--- config.mk ---
export PLATFORM = ihp-sg13g2
export DESIGN_NAME = sprite_line_scheduler_flat
export DESIGN_NICKNAME = d
export VERILOG_FILES = /design/src/rtl/sprite_line_scheduler_if.sv /design/src/rtl/sprite_line_scheduler.sv /design/src/flat_wrapper.sv
export SDC_FILE = /design/constraint.sdc
export NUM_CORES = 1
export LEC_CHECK = 0
export BUFFER_PORTS_ARGS = -buffer_cell sg13g2_buf_1
export CAP_MARGIN = 20
export CORE_MARGIN = 35
export CORE_UTILIZATION = 40
export CTS_CLUSTER_DIAMETER = 100
export CTS_CLUSTER_SIZE = 7
export DETAILED_ROUTE_END_ITERATION = 8
export PLACE_DENSITY = 0.71
export RECOVER_POWER = 100
export SLEW_MARGIN = 5
export SYNTH_ARGS = -nofsm -noshare
export SYNTH_HDL_FRONTEND = slang
export SYNTH_SLANG_ARGS = --single-unit
--- constraint.sdc ---
create_clock -name clk_pixel -period 3.4 [get_ports clk_pixel]
set_input_delay 0.51 -clock clk_pixel [delete_from_list [all_inputs] [get_ports clk_pixel]]
set_output_delay 0.51 -clock clk_pixel [all_outputs]
set_load 0.05 [all_outputs]
--- src/rtl/sprite_line_scheduler_if.sv ---
// sprite_line_scheduler_if
//   Bus between the sprite line scheduler and the rest of the sprite pipeline:
//   the descriptor bank read port and the per-pixel sprite selection outputs.
//   master : scheduler side (drives desc_addr and the sprite_* / line_base outputs)
//   slave  : descriptor bank / pixel pipeline side
//   desc_addr    descriptor read address
//   desc_data    descriptor read data, valid one cycle after desc_addr
//   sprite_on    a scheduled sprite covers the previous cycle's pixel_x
//   sprite_datas descriptor of the winning sprite
//   sprite_index bank index of the winning sprite
//   line_base    sprite memory base address of the current row
interface sprite_line_scheduler_if #(
    parameter int IDX_W  = 5,
    parameter int ADDR_W = 17
);
    logic [IDX_W-1:0]  desc_addr;
    logic [31:0]       desc_data;
    logic              sprite_on;
    logic [31:0]       sprite_datas;
    logic [IDX_W-1:0]  sprite_index;
    logic [ADDR_W-1:0] line_base;

    modport master (
        output desc_addr,
        input  desc_data,
        output sprite_on, sprite_datas, sprite_index, line_base
    );

    modport slave (
        input  desc_addr,
        output desc_data,
        input  sprite_on, sprite_datas, sprite_index, line_base
    );
endinterface

--- src/rtl/sprite_line_scheduler.sv ---
// sprite_line_scheduler
//   Scans the descriptor bank once per line (started by line_start) and keeps
//   up to MAX_PER_LINE sprites that intersect the next line in a back buffer.
//   line_start swaps the back buffer to the front; during display the lowest
//   front slot covering pixel_x drives the registered sprite outputs.
// Ports:
//   clk_pixel, reset   clock, synchronous active-high reset
//   pixel_x, pixel_y   current raster position
//   line_start         one-cycle pulse at the start of horizontal blanking
//   bus                descriptor read port and sprite outputs (master side)
//   scan_busy          scan in progress
//   line_overflow      more than MAX_PER_LINE hits on the displayed line
//   scan_overrun       pulse: line_start arrived while a scan was running
module sprite_line_scheduler #(
    parameter int N_SPRITES    = 32,
    parameter int MAX_PER_LINE = 4,
    parameter int SPRITE_W     = 20,
    parameter int SPRITE_H     = 20,
    parameter int V_LINES      = 480,
    parameter int size_x       = 10,
    parameter int size_y       = 9,
    parameter int size_address = 17
) (
    input  logic                clk_pixel,
    input  logic                reset,
    input  logic [size_x-1:0]   pixel_x,
    input  logic [size_y-1:0]   pixel_y,
    input  logic                line_start,
    sprite_line_scheduler_if.master bus,
    output logic                scan_busy,
    output logic                line_overflow,
    output logic                scan_overrun
);
    localparam int IDX_W  = $clog2(N_SPRITES);
    localparam int CNT_W  = $clog2(MAX_PER_LINE + 1);
    localparam int SLOT_W = $clog2(MAX_PER_LINE);
    localparam int XW     = size_x + 1;
    localparam int YW     = size_y + 1;

    typedef enum logic [1:0] {IDLE, SCAN, LAST} state_t;

    typedef struct packed {
        logic [IDX_W-1:0]  idx;
        logic [31:0]       desc;
        logic [size_y-1:0] row;
    } slot_t;

    state_t                  state;
    slot_t                   front [MAX_PER_LINE];
    slot_t                   back  [MAX_PER_LINE];
    logic [MAX_PER_LINE-1:0] front_vld;
    logic [CNT_W-1:0]        back_cnt;
    logic                    back_ovf;
    logic [size_y-1:0]       tl;

    // ---------------- scan evaluation ----------------
    // desc_data lags desc_addr by one cycle, so in SCAN the data belongs to
    // desc_addr-1 (nothing valid yet while desc_addr is still 0); LAST holds
    // desc_addr at the final index so its data is that index.
    logic [YW-1:0]     tl_w, y_w, y_end;
    logic              eval, scan_hit;
    logic [IDX_W-1:0]  eval_idx;
    logic [size_y-1:0] tl_next;

    assign tl_w     = {1'b0, tl};
    assign y_w      = {1'b0, bus.desc_data[17:9]};
    assign y_end    = y_w + YW'(SPRITE_H - 1);
    assign scan_hit = bus.desc_data[29] && (tl_w >= y_w) && (tl_w <= y_end);
    assign eval     = ((state == SCAN) && (bus.desc_addr != '0)) || (state == LAST);
    assign eval_idx = (state == LAST) ? bus.desc_addr : bus.desc_addr - 1'b1;
    assign tl_next  = (pixel_y == size_y'(V_LINES - 1)) ? '0 : pixel_y + 1'b1;

    // ---------------- display arbitration ----------------
    logic [MAX_PER_LINE-1:0] x_hit;
    logic [XW-1:0]           px_w;
    logic                    disp_hit;
    logic [SLOT_W-1:0]       disp_sel;
    slot_t                   win;

    assign px_w = {1'b0, pixel_x};

    for (genvar g = 0; g < MAX_PER_LINE; g++) begin : g_xcmp
        logic [XW-1:0] xs;
        assign xs       = XW'(front[g].desc[26:18]);
        assign x_hit[g] = front_vld[g] && (px_w >= xs) && (px_w <= xs + XW'(SPRITE_W - 1));
    end

    // Descending walk so the lowest matching slot is the last assignment.
    always_comb begin
        disp_hit = 1'b0;
        disp_sel = '0;
        for (int i = MAX_PER_LINE - 1; i >= 0; i--) begin
            if (x_hit[i]) begin
                disp_hit = 1'b1;
                disp_sel = SLOT_W'(i);
            end
        end
    end

    assign win = front[disp_sel];

    // ---------------- state ----------------
    always_ff @(posedge clk_pixel) begin
        if (reset) begin
            state             <= IDLE;
            bus.desc_addr     <= '0;
            front_vld         <= '0;
            back_cnt          <= '0;
            back_ovf          <= 1'b0;
            tl                <= '0;
            scan_busy         <= 1'b0;
            line_overflow     <= 1'b0;
            scan_overrun      <= 1'b0;
            bus.sprite_on     <= 1'b0;
            bus.sprite_datas  <= '0;
            bus.sprite_index  <= '0;
            bus.line_base     <= '0;
        end else begin
            scan_overrun <= 1'b0;

            if (line_start) begin
                // Swap: a partial back buffer (overrun) goes in as-is.
                for (int i = 0; i < MAX_PER_LINE; i++) begin
                    front[i]     <= back[i];
                    front_vld[i] <= (CNT_W'(i) < back_cnt);
                end
                line_overflow <= back_ovf;
                back_cnt      <= '0;
                back_ovf      <= 1'b0;
                tl            <= tl_next;
                bus.desc_addr <= '0;
                state         <= SCAN;
                scan_busy     <= 1'b1;
                scan_overrun  <= (state != IDLE);
            end else begin
                if (eval && scan_hit) begin
                    if (back_cnt < CNT_W'(MAX_PER_LINE)) begin
                        back[back_cnt[SLOT_W-1:0]] <= '{idx:  eval_idx,
                                                        desc: bus.desc_data,
                                                        row:  tl - bus.desc_data[17:9]};
                        back_cnt <= back_cnt + 1'b1;
                    end else begin
                        back_ovf <= 1'b1;
                    end
                end

                case (state)
                    SCAN: begin
                        if (bus.desc_addr == IDX_W'(N_SPRITES - 1)) state <= LAST;
                        else bus.desc_addr <= bus.desc_addr + 1'b1;
                    end
                    LAST: begin
                        state     <= IDLE;
                        scan_busy <= 1'b0;
                    end
                    default: ;
                endcase
            end

            // Display outputs hold their last winner when nothing covers pixel_x.
            bus.sprite_on <= disp_hit;
            if (disp_hit) begin
                bus.sprite_datas <= win.desc;
                bus.sprite_index <= win.idx;
                bus.line_base    <= size_address'(win.desc[8:0])
                                  + size_address'(win.row) * size_address'(SPRITE_W);
            end
        end
    end
endmodule
--- src/flat_wrapper.sv ---
// flat-port wrapper written by rule: the top's interface ports become plain ports
module sprite_line_scheduler_flat 
#(
    parameter int N_SPRITES    = 32,
    parameter int MAX_PER_LINE = 4,
    parameter int SPRITE_W     = 20,
    parameter int SPRITE_H     = 20,
    parameter int V_LINES      = 480,
    parameter int size_x       = 10,
    parameter int size_y       = 9,
    parameter int size_address = 17
)
  (clk_pixel, reset, pixel_x, pixel_y, line_start, scan_busy, line_overflow, scan_overrun, bus_desc_addr, bus_desc_data, bus_sprite_on, bus_sprite_datas, bus_sprite_index, bus_line_base);
  sprite_line_scheduler_if bus_i ();
  input  logic clk_pixel;
  input  logic reset;
  input  logic [size_x-1:0] pixel_x;
  input  logic [size_y-1:0] pixel_y;
  input  logic line_start;
  output logic scan_busy;
  output logic line_overflow;
  output logic scan_overrun;
  output wire logic [$bits(bus_i.desc_addr)-1:0] bus_desc_addr;
  input wire logic [$bits(bus_i.desc_data)-1:0] bus_desc_data;
  output wire logic [$bits(bus_i.sprite_on)-1:0] bus_sprite_on;
  output wire logic [$bits(bus_i.sprite_datas)-1:0] bus_sprite_datas;
  output wire logic [$bits(bus_i.sprite_index)-1:0] bus_sprite_index;
  output wire logic [$bits(bus_i.line_base)-1:0] bus_line_base;
  assign bus_desc_addr = bus_i.desc_addr;
  assign bus_i.desc_data = bus_desc_data;
  assign bus_sprite_on = bus_i.sprite_on;
  assign bus_sprite_datas = bus_i.sprite_datas;
  assign bus_sprite_index = bus_i.sprite_index;
  assign bus_line_base = bus_i.line_base;
  sprite_line_scheduler #(.N_SPRITES(N_SPRITES), .MAX_PER_LINE(MAX_PER_LINE), .SPRITE_W(SPRITE_W), .SPRITE_H(SPRITE_H), .V_LINES(V_LINES), .size_x(size_x), .size_y(size_y), .size_address(size_address)) u_core (.clk_pixel(clk_pixel), .reset(reset), .pixel_x(pixel_x), .pixel_y(pixel_y), .line_start(line_start), .bus(bus_i), .scan_busy(scan_busy), .line_overflow(line_overflow), .scan_overrun(scan_overrun));
endmodule
After elaboration in Yosys (flattened, before gate mapping):

Memories as Yosys holds them, arrays and structs flattened.
Cells that the tools add are included.

* reductions and logical operators: 25
* add/subtract/negate cells: 11
* multipliers: 1
* $lt $le $gt $ge: 15
* bitwise gates (word level): 3
* eq/ne operators: 6
* multiplexer cells: 23

Operators with widths (count)
* $add A9 B5 Y10 const B: 5
* $le A10 B11 Y1: 4
* $ge A10 B9 Y1: 4
* $add A9 B14 Y15: 1
* $mux W1: 15
* $logic_and A1 B1 Y1: 12
* $mul A9 B3 Y12 const B: 1
* $le A9 B10 Y1: 1
* $mux W2: 5
* $reduce_and A2 Y1: 5
* $add A9 B1 Y9 const B: 1
* $eq A9 B9 Y1 const B: 1
* $ge A9 B9 Y1: 1
* $mux W9: 1
* $sub A9 B9 Y9: 1
* $lt A1 B3 Y1 const A: 2
* $lt A2 B3 Y1 const A: 2
* $reduce_bool A2 Y1: 3
* $add A5 B1 Y5 const B: 1
* $eq A5 B5 Y1 const B: 1
* $mux W5: 1
* $reduce_bool A5 Y1: 1
* $sub A5 B1 Y5 const B: 1
* $pmux W2 S2: 1
* other kinds (10): 13

* register bits: 82
* output and inout port bits: 63
* memories kept: 2
* logic and storage cells: 100
* bits in writable memories: 368
* input port bits: 54

Memory list
* u_core.back: words 4, width 46, read ports 4, clocked after Yosys merged registers in 0, wr ports 1, RTL line sprite_line_scheduler.sv:50 `slot_t back [MAX_PER_LINE];`
* u_core.front: words 4, width 46, read ports 5, clocked after Yosys merged registers in 0, wr ports 4, RTL line sprite_line_scheduler.sv:49 `slot_t front [MAX_PER_LINE];`

Depth between registers and ports, before layout:

Gate-level depths: netlist of run 1.
An unclocked memory read counts as a cell.

* depth after elaboration: 11
* mapped depth: 28
* depth with buffers taken out: 19

Least setup slack after synthesis of run 1:

Ideal clock, no wire load.

* path kind: input port to flip-flop
* start: in pixel_x[2]
* end: reg, netlist name u_core.bus.line_base[11]
* path buffers: 6
* stages on the path: 24
* library setup time: 0.124 ns
* data arrival time: 3.083 ns
* setup slack: 0.193 ns
* required time: 3.276 ns
* cell sequence: buf_2 -> buf_4 -> a221oi_1 -> nand3b_1 -> a221oi_1 -> or4_1 -> a221oi_1 -> buf_8 -> nand2b_1 -> nand3b_1 -> nand4_1 -> buf_8 -> and2_2 -> buf_8 -> xnor2_1 -> xnor2_1 -> a22oi_1 -> o21ai_1 -> a21oi_2 -> a22oi_1 -> buf_8 -> nand4_1 -> a22oi_1 -> a21oi_2

* longest elaborated chain between the ends: 10
* elaborated cells on any way between the ends: 27
* those cells by class: add/sub: 1; mul: 1; order compare: 8; mux: 8; reduce/logical: 8; memory: 1

Ends and longest elaborated chain
* start: declaration: RTL line flat_wrapper.sv:17 `input logic [size_x-1:0] pixel_x;`
* $ge A10 B9 Y1: RTL line sprite_line_scheduler.sv:85 `assign x_hit[g] = front_vld[g] && (px_w >= xs) && (px_w <= xs + XW'(SPRITE_W - 1));`
* $logic_and A1 B1 Y1 (2 in a row): RTL line sprite_line_scheduler.sv:85
* $mux W2 (4 in a row): RTL line sprite_line_scheduler.sv:93 `if (x_hit[i]) begin`
* $mem_v2 Z4 W46
* $mul A9 B3 Y12: RTL line sprite_line_scheduler.sv:166 `+ size_address'(win.row) * size_address'(SPRITE_W);`
* $add A9 B14 Y15: RTL line sprite_line_scheduler.sv:166

Several ways; a longest one is shown, not always the timed one.
A chain may end at the register's enable or synchronous reset.

Worst setup path in the final report of run 1:

* start: in pixel_x[7]
* end: reg, netlist name u_core.bus.line_base[12]

* longest elaborated chain between the ends: 10
* elaborated cells on any way between the ends: 27
* those cells by class: add/sub: 1; mul: 1; order compare: 8; mux: 8; reduce/logical: 8; memory: 1

Ends and longest elaborated chain (RTL line)
* $ge A10 B9 Y1: sprite_line_scheduler.sv:85
* $logic_and A1 B1 Y1 (2 in a row): sprite_line_scheduler.sv:85
* $mux W2 (4 in a row): sprite_line_scheduler.sv:93
* $mem_v2 Z4 W46
* $mul A9 B3 Y12: sprite_line_scheduler.sv:166
* $add A9 B14 Y15: sprite_line_scheduler.sv:166

Several ways; a longest one is shown, not always the timed one.

==> impl_metrics.json, run 1 <==
{
  "max_slew_margin_pct": 81.6,
  "num_io_pins": 117,
  "peakVddDrop_v": 0.00370,
  "critPathLaunchType": "primary input",
  "via_per_inst": 5.82,
  "synth.avg_cell_area_um2": 19.7,
  "nNetsFinal": 2903,
  "first_global_vias": 17000,
  "numPortBuffers": 113,
  "core-area_um2": 100000,
  "totalWireLength_um": 80700,
  "status": "finished, violations left",
  "clk_path_buf_depth": 3,
  "fanout_violations": 1,
  "final_area_um2": 50000,
  "dp_hpwl_um": 63900,
  "power_density_nw_per_um2": 271,
  "hold_path_class": "reg2reg",
  "yosys_warnings": 1,
  "grt_usage_pct": 6.77,
  "yosysTopAreaCell": "dfrbpq_1",
  "die_y_um": 389,
  "ctsHoldBuffers": 0,
  "tap_cells": 0,
  "synth-main-ff-cell": "dfrbpq_1",
  "setup_ws_ns": -0.0457,
  "rows": 83,
  "grt_pass1_wl_um": 123000,
  "p_leak_nw": 3460,
  "synth_area_leaders": "dfrbpq_1 (53%), mux2_1 (14%), nand2_1 (3.8%)",
  "cts_sinks": 445,
  "clockRootBuffer": "buf_16",
  "clk_latency_ns": 0.34,
  "overflow": 0,
  "violations": "max-fanout violations, negative setup slack",
  "start_util_pct": 40.7,
  "layout_common_cells": "dfrbpq_1 (445), tiehi (445), buf_1 (403), mux2_1 (312), nand2_1 (212)",
  "path_clk_slew_ns": 0.02,
  "gp_congestion": 0.518,
  "hold_viol": 0,
  "post-route-util_pct": 49.9,
  "synth_top_area_share_pct": 53.5,
  "die_area_um2": 152000,
  "rsz0062_at_grt": "yes",
  "crit_type": "in2reg",
  "worstMarginPinSlew_ns": 0.460,
  "drtPass1Iterations": 5,
  "yosysSeqAreaShare_pct": 53.5,
  "min_period_ns": 3.45,
  "cts_tree": "built",
  "pre_cts_slack_ns": -0.423,
  "drcViolationCount": 0,
  "syn_inst": 2069,
  "crit_path_max_incr_delay_ns": 0.19,
  "dr_total_vias": 16700,
  "slew_viol_final": 0,
  "critical_path.top_delay_family": "simple AND/OR/NAND/NOR gates",
  "worstPathRequired_ns": 3.60,
  "wire_per_inst_um": 28.2,
  "area_growth_pct": 22.6,
  "crit_path_end_kind": "flop",
  "h-tree-depth": 4,
  "drive_above_1_share_pct": 7.01,
  "first_iter_violations": 880,
  "setup_violations": 2,
  "fmax_mhz": 290,
  "period_share_pct": 101,
  "drv_cap": 0,
  "cp_max_fo": 8,
  "antenna_found_initial": 0,
  "worstPathArrival_ns": 3.64,
  "postRouteAntennaNets": 0,
  "antenna_cells": 0,
  "synth-seq-cells": 445,
  "slowest_stage": "a221oi_1",
  "synth_area_um2": 40800,
  "fp.dieW_um": 389,
  "yosysUniqueCellTypes": 44,
  "placed_cell_area_um2": 45200,
  "fin_worst_skew_ns": 0.0337,
  "fin_setup_tns_ns": -0.0700,
  "critPathBufInv": 9,
  "grt_max_degree": 17,
  "cts_buffers": 83
}
==> state kept, by name, indices dropped and copies added (netlist names) <==
name	count
u_core.bus.sprite_index	5
u_core.line_overflow	1
u_core.bus.desc_addr	5
u_core.scan_busy	1
u_core.back_cnt	3
u_core.back_ovf	1
u_core.bus.line_base	12
u_core.front_vld	4
u_core.bus.sprite_datas	32
u_core.scan_overrun	1
u_core.front	184
u_core.tl	9
u_core.back	184
u_core.state	2
u_core.bus.sprite_on	1
==> where the power goes <==
group	switching, mW	total (mW)	internal [mW]
Clock	1.76	5.97	4.20
Sequential	0.0231	7.18	7.16
Combinational	0.255	0.405	0.150
==> logic make-up after synthesis <==
family,Yosys count,synth area share (%)
simple gates,581,12.1
flops,445,53.5
compound gates,353,8.76
mux,346,17.0
buf+inv,282,6.48
xor+xnor,60,2.14
other cells,2,0.0356
==> cell type report <==
type	count	area (um^2)
tie	448	3250
multi-input combinational	1340	16400
fill	5465	50200
timing repair buffer	465	3690
sequential	445	21800
clock inverter	3	27.2
inverter	66	365
clock buffer	99	4470
==> through the flow <==
| stage | instances | hold slack, ns | power (mW) |
|---|---|---|---|
| 2_1_floorplan | 2515 | 0.255 | 7.52 |
| 3_3_place_gp | 2743 | 0.264 | 7.61 |
| 3_5_place_dp | 2743 | 0.266 | 7.62 |
| 4_1_cts | 2846 | 0.273 | 13.6 |
| 5_1_grt | 2866 | 0.276 | 13.9 |
| 6_report | 2866 | 0.269 | 13.6 |
==> worst paths after layout <==
check | start | endpoint | slack, ns | cells after the start
max reg2reg | u_core.front[3][28] | u_core.bus.line_base[12] | -0.03 | 25
min | u_core.back[0][8] | u_core.back[0][8] | 0.27 | 1
min reg2reg | u_core.back[0][8] | u_core.back[0][8] | 0.27 | 1
max | pixel_x[7] | u_core.bus.line_base[12] | -0.05 | 27
==> synth_stat cells (5+ instances only) <==
cell type / instances
a21oi_2: 6
nand4_1: 19
nand3_1: 33
xnor2_1: 46
and3_1: 5
nand2b_1: 39
mux4_1: 33
or2_1: 13
inv_1: 63
buf_8: 25
buf_4: 15
a21o_1: 28
nor3_1: 41
dfrbpq_1: 445
nand3b_1: 13
a221oi_1: 31
and2_1: 45
nor2_1: 105
buf_2: 63
nand2_1: 213
o21ai_1: 145
xor2_1: 14
buf_1: 111
nor2b_1: 20
a22oi_1: 35
nor4_1: 12
mux2_1: 312
a21oi_1: 107
==> routing by layer <==
| layer | share of wire [%] | routed length [um] | GRT usage, % |
|---|---|---|---|
| Metal2 | 52 | 42200 | 16.5 |
| Metal3 | 44 | 35400 | 10.9 |
| Metal4 | 3.7 | 3010 | 0.196 |
| Metal5 | 0.051 | 41 | 0 |
==> timing repair <==
item                                    in CTS  in global routing
pin swaps                                    1                 41
endpoints found under the setup margin       3                  8
setup buffers                                1                 22
endpoints found under the hold margin        0                  0
gates resized for setup                      1                 22
cloned                                       0                  0
Note: power is estimated with default switching activity, not from simulation.
==> run 2: changes to the inputs <==
--- a/config.mk
+++ b/config.mk
@@ -8,11 +8,11 @@
 export BUFFER_PORTS_ARGS = -buffer_cell sg13g2_buf_1
 export CAP_MARGIN = 20
 export CORE_MARGIN = 35
-export CORE_UTILIZATION = 40
+export CORE_UTILIZATION = 55
 export CTS_CLUSTER_DIAMETER = 100
 export CTS_CLUSTER_SIZE = 7
 export DETAILED_ROUTE_END_ITERATION = 8
-export PLACE_DENSITY = 0.71
+export PLACE_DENSITY = 0.86
 export RECOVER_POWER = 100
 export SLEW_MARGIN = 5
 export SYNTH_ARGS = -nofsm -noshare
==> constraint.sdc (replaced) <==
create_clock -name clk_pixel -period 3.6 [get_ports clk_pixel]
set_input_delay 0.54 -clock clk_pixel [delete_from_list [all_inputs] [get_ports clk_pixel]]
set_output_delay 0.54 -clock clk_pixel [all_outputs]
set_load 0.05 [all_outputs]
==> run 2 against run 1 <==
Against the previous run: core utilization rose by 16 points; first-iteration DRC count rose by 34%; the flow finishes with violations (max-fanout violations); power fell by 12%; highest routed layer unchanged; register-to-register slack improved by 0.19 ns; flip-flop and latch count did not move; wire length fell by 0.18%; final cell count fell by 4.7%; global-route usage rose by 2.0 points; via count rose by 1.2%.
==> impl_metrics.json, run 2 (synthesis results as in run 1) <==
{
  "fmax_mhz": 290,
  "totalWireLength_um": 80600,
  "h-tree-depth": 4,
  "critPathLaunchType": "flop",
  "cp_max_fo": 8,
  "cts_sinks": 445,
  "drv_cap": 0,
  "drcViolationCount": 0,
  "gp_congestion": 0.544,
  "dp_hpwl_um": 61500,
  "max_slew_margin_pct": 82.6,
  "placed_cell_area_um2": 44300,
  "rows": 71,
  "layout_common_cells": "tiehi (445), dfrbpq_1 (442), mux2_1 (312), buf_1 (298), nand2_1 (213)",
  "peakVddDrop_v": 0.00421,
  "nNetsFinal": 2786,
  "clockRootBuffer": "buf_8",
  "routed-wl-metal3_um": 33900,
  "worstMarginPinSlew_ns": 0.436,
  "hold_path_class": "reg2reg",
  "grt_usage_pct": 8.76,
  "final_area_um2": 48200,
  "hold_viol": 0,
  "num_io_pins": 117,
  "cts_buffers": 81,
  "place_inst": 2628,
  "cts_tree": "built",
  "crit_path_end_kind": "flop",
  "drtPass1Iterations": 5,
  "violations": "max-fanout violations",
  "numPortBuffers": 113,
  "grt_max_degree": 17,
  "antenna_cells": 0,
  "overflow": 0,
  "period_share_pct": 95.6,
  "worstPathRequired_ns": 3.87,
  "ctsHoldBuffers": 0,
  "reg2reg_slack_ns": 0.16,
  "clk_path_buf_depth": 3,
  "via_per_inst": 6.17,
  "wire_per_inst_um": 29.5,
  "area_growth_pct": 18.3,
  "whs_ns": 0.271,
  "setup_violations": 0,
  "fp.dieW_um": 342,
  "core-area_um2": 73000,
  "die_area_um2": 117000,
  "slew_viol_final": 0,
  "min_path_cells": 1,
  "fin_worst_skew_ns": 0.00896,
  "drive_above_1_share_pct": 6.26,
  "power_density_nw_per_um2": 248,
  "postRouteAntennaNets": 0,
  "dr_total_vias": 16900,
  "tap_cells": 0,
  "path_clk_slew_ns": 0.02,
  "status": "finished, violations left",
  "clk_latency_ns": 0.40,
  "final_common_cell": "tiehi",
  "post-route-util_pct": 66.0,
  "fin_setup_tns_ns": 0,
  "first_global_vias": 16800,
  "start_util_pct": 55.8,
  "crit_type": "reg2reg",
  "finalNonFillerCells": 2732,
  "metal4_length_um": 4330,
  "rr_endpoint": "u_core.bus.line_base[11]",
  "p_leak_nw": 1890,
  "first_iter_violations": 1176,
  "worstPathArrival_ns": 3.72,
  "holdPathEnd": "u_core.back[3][5]",
  "rr_worst_depth": 24,
  "grt_pass1_wl_um": 122000,
  "wl_metal2_um": 42300,
  "min_from": "u_core.back[3][5]",
  "min_period_ns": 3.44,
  "rr_startpoint": "u_core.front[0][29]",
  "antenna_found_initial": 0,
  "fanout_violations": 1,
  "die_y_um": 342
}
run 2: cell types whose count changed in the layout (fill, tap and decap cells not counted), sizes merged:
cell | previous run | this run
inv | 69 | 68
buf | 564 | 431
run 2: what timing repair did:
| action | CTS | global route |
|---|---|---|
| setup endpoints to repair | 0 | 6 |
| gates resized for setup | 0 | 20 |
| setup buffers | 0 | 21 |
run 2: report_power, final:
group | switching, mW | total (mW) | internal, mW
Sequential | 0.0227 | 6.78 | 6.76
Clock | 1.53 | 4.78 | 3.25
Combinational | 0.239 | 0.373 | 0.134
Total | 1.79 | 11.9 | 10.1
run 2: worst max-delay path by stage:
stage / startpoint / to / slack [ns] / cells past startpoint
floorplan: pixel_x[2] / u_core.bus.line_base[11] / 0.36 / 24
global placement: pixel_x[0] / u_core.bus.line_base[9] / -0.07 / 22
detailed placement: pixel_x[0] / u_core.bus.line_base[11] / -0.17 / 22
CTS: u_core.front[3][27] / u_core.bus.line_base[11] / 0.02 / 19
global route: u_core.front[0][29] / u_core.bus.line_base[13] / -0.06 / 24
finish: u_core.front[0][29] / u_core.bus.line_base[11] / 0.16 / 24
run 2: per-stage QoR:
stage | power [mW] | worst slack (ns)
after global placement | 7.17 | -0.0714
after floorplan | 7.10 | 0.363
final | 11.9 | 0.157
after global routing | 12.2 | -0.0631
after detailed placement | 7.18 | -0.170
after CTS | 11.9 | 0.0228
run 2: area by class of cell:
cell class	instances	area (um^2)
fill	3219	24800
inverter	66	367
clock inverter	2	12.7
tie	448	3250
multi-input combinational	1340	16400
timing repair buffer	350	2770
clock buffer	81	3650
sequential	445	21800
run 2: critical path, stage by stage (launching register included):
cell and delay (ns):
dfrbpq_1 0.24, buf_2 0.12, and2_2 0.14, a21oi_2 0.10, xnor2_1 0.14, a21o_1 0.14, nor3_1 0.10, a221oi_1 0.13
o21ai_1 0.17, a21oi_2 0.12, buf_8 0.11, buf_1 0.11, o21ai_1 0.21, nand4_1 0.16, buf_2 0.12, buf_1 0.07
nor2_1 0.06, nor4_1 0.04, or4_1 0.19, xnor2_1 0.14, nor2_1 0.09, nand3_1 0.26, a21o_1 0.17, a22oi_1 0.11
a21oi_2 0.07
run 2: layer usage:
layer	share of wire, %	up-vias	GRT usage [%]
Metal4	5.4	14	0.239
Metal3	42	747	13.4
Metal1	-	8405	-
Metal5	0.058	-	0
Metal2	52	7704	22.3
==> run 3: changes to the inputs <==
--- a/config.mk
+++ b/config.mk
@@ -7,7 +7,7 @@
 export LEC_CHECK = 0
 export BUFFER_PORTS_ARGS = -buffer_cell sg13g2_buf_1
 export CAP_MARGIN = 20
-export CORE_MARGIN = 35
+export CORE_MARGIN = 24
 export CORE_UTILIZATION = 55
 export CTS_CLUSTER_DIAMETER = 100
 export CTS_CLUSTER_SIZE = 7
==> run 3 against run 2 <==
Against the previous run: the run still ends with max-fanout violations unresolved; final cell count increased by 0.37%; core utilization about the same; critical endpoint unchanged; critical path depth decreased by 3; die area is 12% lower; non-clock buffer count is 11 higher; worst hold slack better by 0.0041 ns; first-iteration DRC count decreased by 8.4%; wire length fell by 1.3%; fmax down 0.31%; clock-buffer cell count grew 1; sequential share of layout area is essentially flat.
==> impl_metrics.json, run 3 (synthesis results as in run 1) <==
{
  "status": "finished, violations left",
  "violations": "max-fanout violations",
  "cts_tree": "built",
  "totalWireLength_um": 79500,
  "h-tree-depth": 4,
  "worstSetupStartpoint": "u_core.front[3][28]",
  "dp_hpwl_um": 60300,
  "gp_congestion": 0.530,
  "fp.dieW_um": 320,
  "fillerInstances": 3223,
  "crit_type": "reg2reg",
  "cp_max_fo": 8,
  "die_y_um": 320,
  "cts_buffers": 81,
  "rr_startpoint": "u_core.front[3][28]",
  "die_area_um2": 103000,
  "rows": 71,
  "hold_path_class": "reg2reg",
  "core-area_um2": 73000,
  "fin_worst_skew_ns": 0.00951,
  "min_from": "u_core.back[3][5]",
  "nNetsFinal": 2797,
  "drv_cap": 0,
  "drtPass1Iterations": 5,
  "worstPathRequired_ns": 3.88,
  "area_growth_pct": 18.2,
  "min_period_ns": 3.45,
  "fanout_violations": 1,
  "worstMarginPinSlew_ns": 0.413,
  "peakVddDrop_v": 0.00349,
  "first_iter_violations": 1077,
  "overflow": 0,
  "path_clk_slew_ns": 0.02,
  "hold_viol": 0,
  "worstPathArrival_ns": 3.73,
  "drive_above_1_share_pct": 5.14,
  "grt_pass1_wl_um": 122000,
  "clk_path_buf_depth": 3,
  "clockRootBuffer": "buf_8",
  "layout_common_cells": "tiehi (445), dfrbpq_1 (443), buf_1 (330), mux2_1 (312), nand2_1 (213)",
  "final_common_cell": "tiehi",
  "slew_viol_final": 0,
  "grtUsagemetal4_pct": 0.463,
  "num_io_pins": 117,
  "cts_sinks": 445,
  "setup_ws_ns": 0.146,
  "crit_path_end_kind": "flop",
  "p_leak_nw": 1890,
  "whs_ns": 0.275,
  "power_density_nw_per_um2": 248,
  "drcViolationCount": 0,
  "antenna_cells": 0,
  "grt_max_degree": 17,
  "start_util_pct": 55.8,
  "grt_usage_pct": 10.0,
  "clk_latency_ns": 0.40,
  "period_share_pct": 95.9,
  "pre_cts_slack_ns": -0.202,
  "postRouteAntennaNets": 0,
  "numPortBuffers": 113,
  "grt.metal2_usage_pct": 25.1,
  "setup_violations": 0,
  "tap_cells": 0,
  "grt-busiest-layer": "Metal2",
  "max_slew_margin_pct": 83.5,
  "p_total_mw": 12.0,
  "critPathLaunchType": "flop",
  "metal3_usage_pct": 15.5,
  "via_per_inst": 6.15,
  "antenna_found_initial": 0,
  "first_global_vias": 17000,
  "fmax_mhz": 290,
  "dr_total_vias": 16900,
  "wire_per_inst_um": 29.0
}
run 3: cell count changes in the layout (fill, tap and decap cells not counted), moves of 2 or more:
cell / delta
inv_2: -2
a21oi_1: +4
and2_1: +2
and2_2: -2
buf_2: -17
buf_1: +32
buf_4: -2
a21oi_2: -4
run 3: worst paths after layout:
check                                           endpoint  slack, ns  cells past startpoint
worst max register to register  u_core.bus.line_base[11]       0.15                     21
worst min register to register         u_core.back[3][5]       0.28                      1
worst min-delay path                   u_core.back[3][5]       0.28                      1
worst max-delay path            u_core.bus.line_base[11]       0.15                     21
run 3: layout make-up:
class                      count  area (um^2)  area share [%]
sequential                   445        21800            45.3
tie                          448         3250            6.75
multi-input combinational   1340        16300            33.9
timing repair buffer         361         2770            5.75
clock buffer                  82         3680            7.63
inverter                      66          365           0.757
run 3: critical path: stages, from the launching register on:
cell and delay, ns:
dfrbpq_2 0.22, o21ai_1 0.22, o21ai_1 0.11, buf_2 0.11, xor2_1 0.12, nor2_1 0.10
or4_1 0.27, a221oi_1 0.17, buf_4 0.17, nor3_2 0.09, o21ai_1 0.25, nand4_1 0.29
a21oi_1 0.18, a22oi_1 0.13, xnor2_1 0.16, buf_1 0.11, nor3_1 0.12, a22oi_1 0.08
buf_2 0.12, a21o_1 0.14, a22oi_1 0.10, a21oi_2 0.07
run 3: what timing repair did:
action,in CTS,in global routing
endpoints found under the setup margin,0,7
gates resized for setup,0,9
hold buffers,0,0
setup buffers,0,21
run 3: report_power, final:
part           switching [mW]  internal [mW]
combinational           0.241          0.134
sequential             0.0227           6.76
clock                    1.53           3.27
total                    1.79           10.2
run 3: per-layer routing:
| metal | wire length [um] | vias up | share of wire (%) |
|---|---|---|---|
| Metal4 | 4170 | 2 | 5.2 |
| Metal3 | 33900 | 700 | 43 |
| Metal5 | 48 | - | 0.060 |
| Metal2 | 41400 | 7745 | 52 |
| Metal1 | - | 8417 | - |
run 3: metrics by stage:
stage	cells	TNS (ns)	util, %	instance area (um^2)
after floorplan	2515	0	-	44000
after global placement	2639	-0.144	60.8	44400
final	2742	0	66.0	48200
after CTS	2721	0	65.8	48100
after detailed placement	2639	-1.25	60.8	44400
after global routing	2742	-0.135	66.0	48200
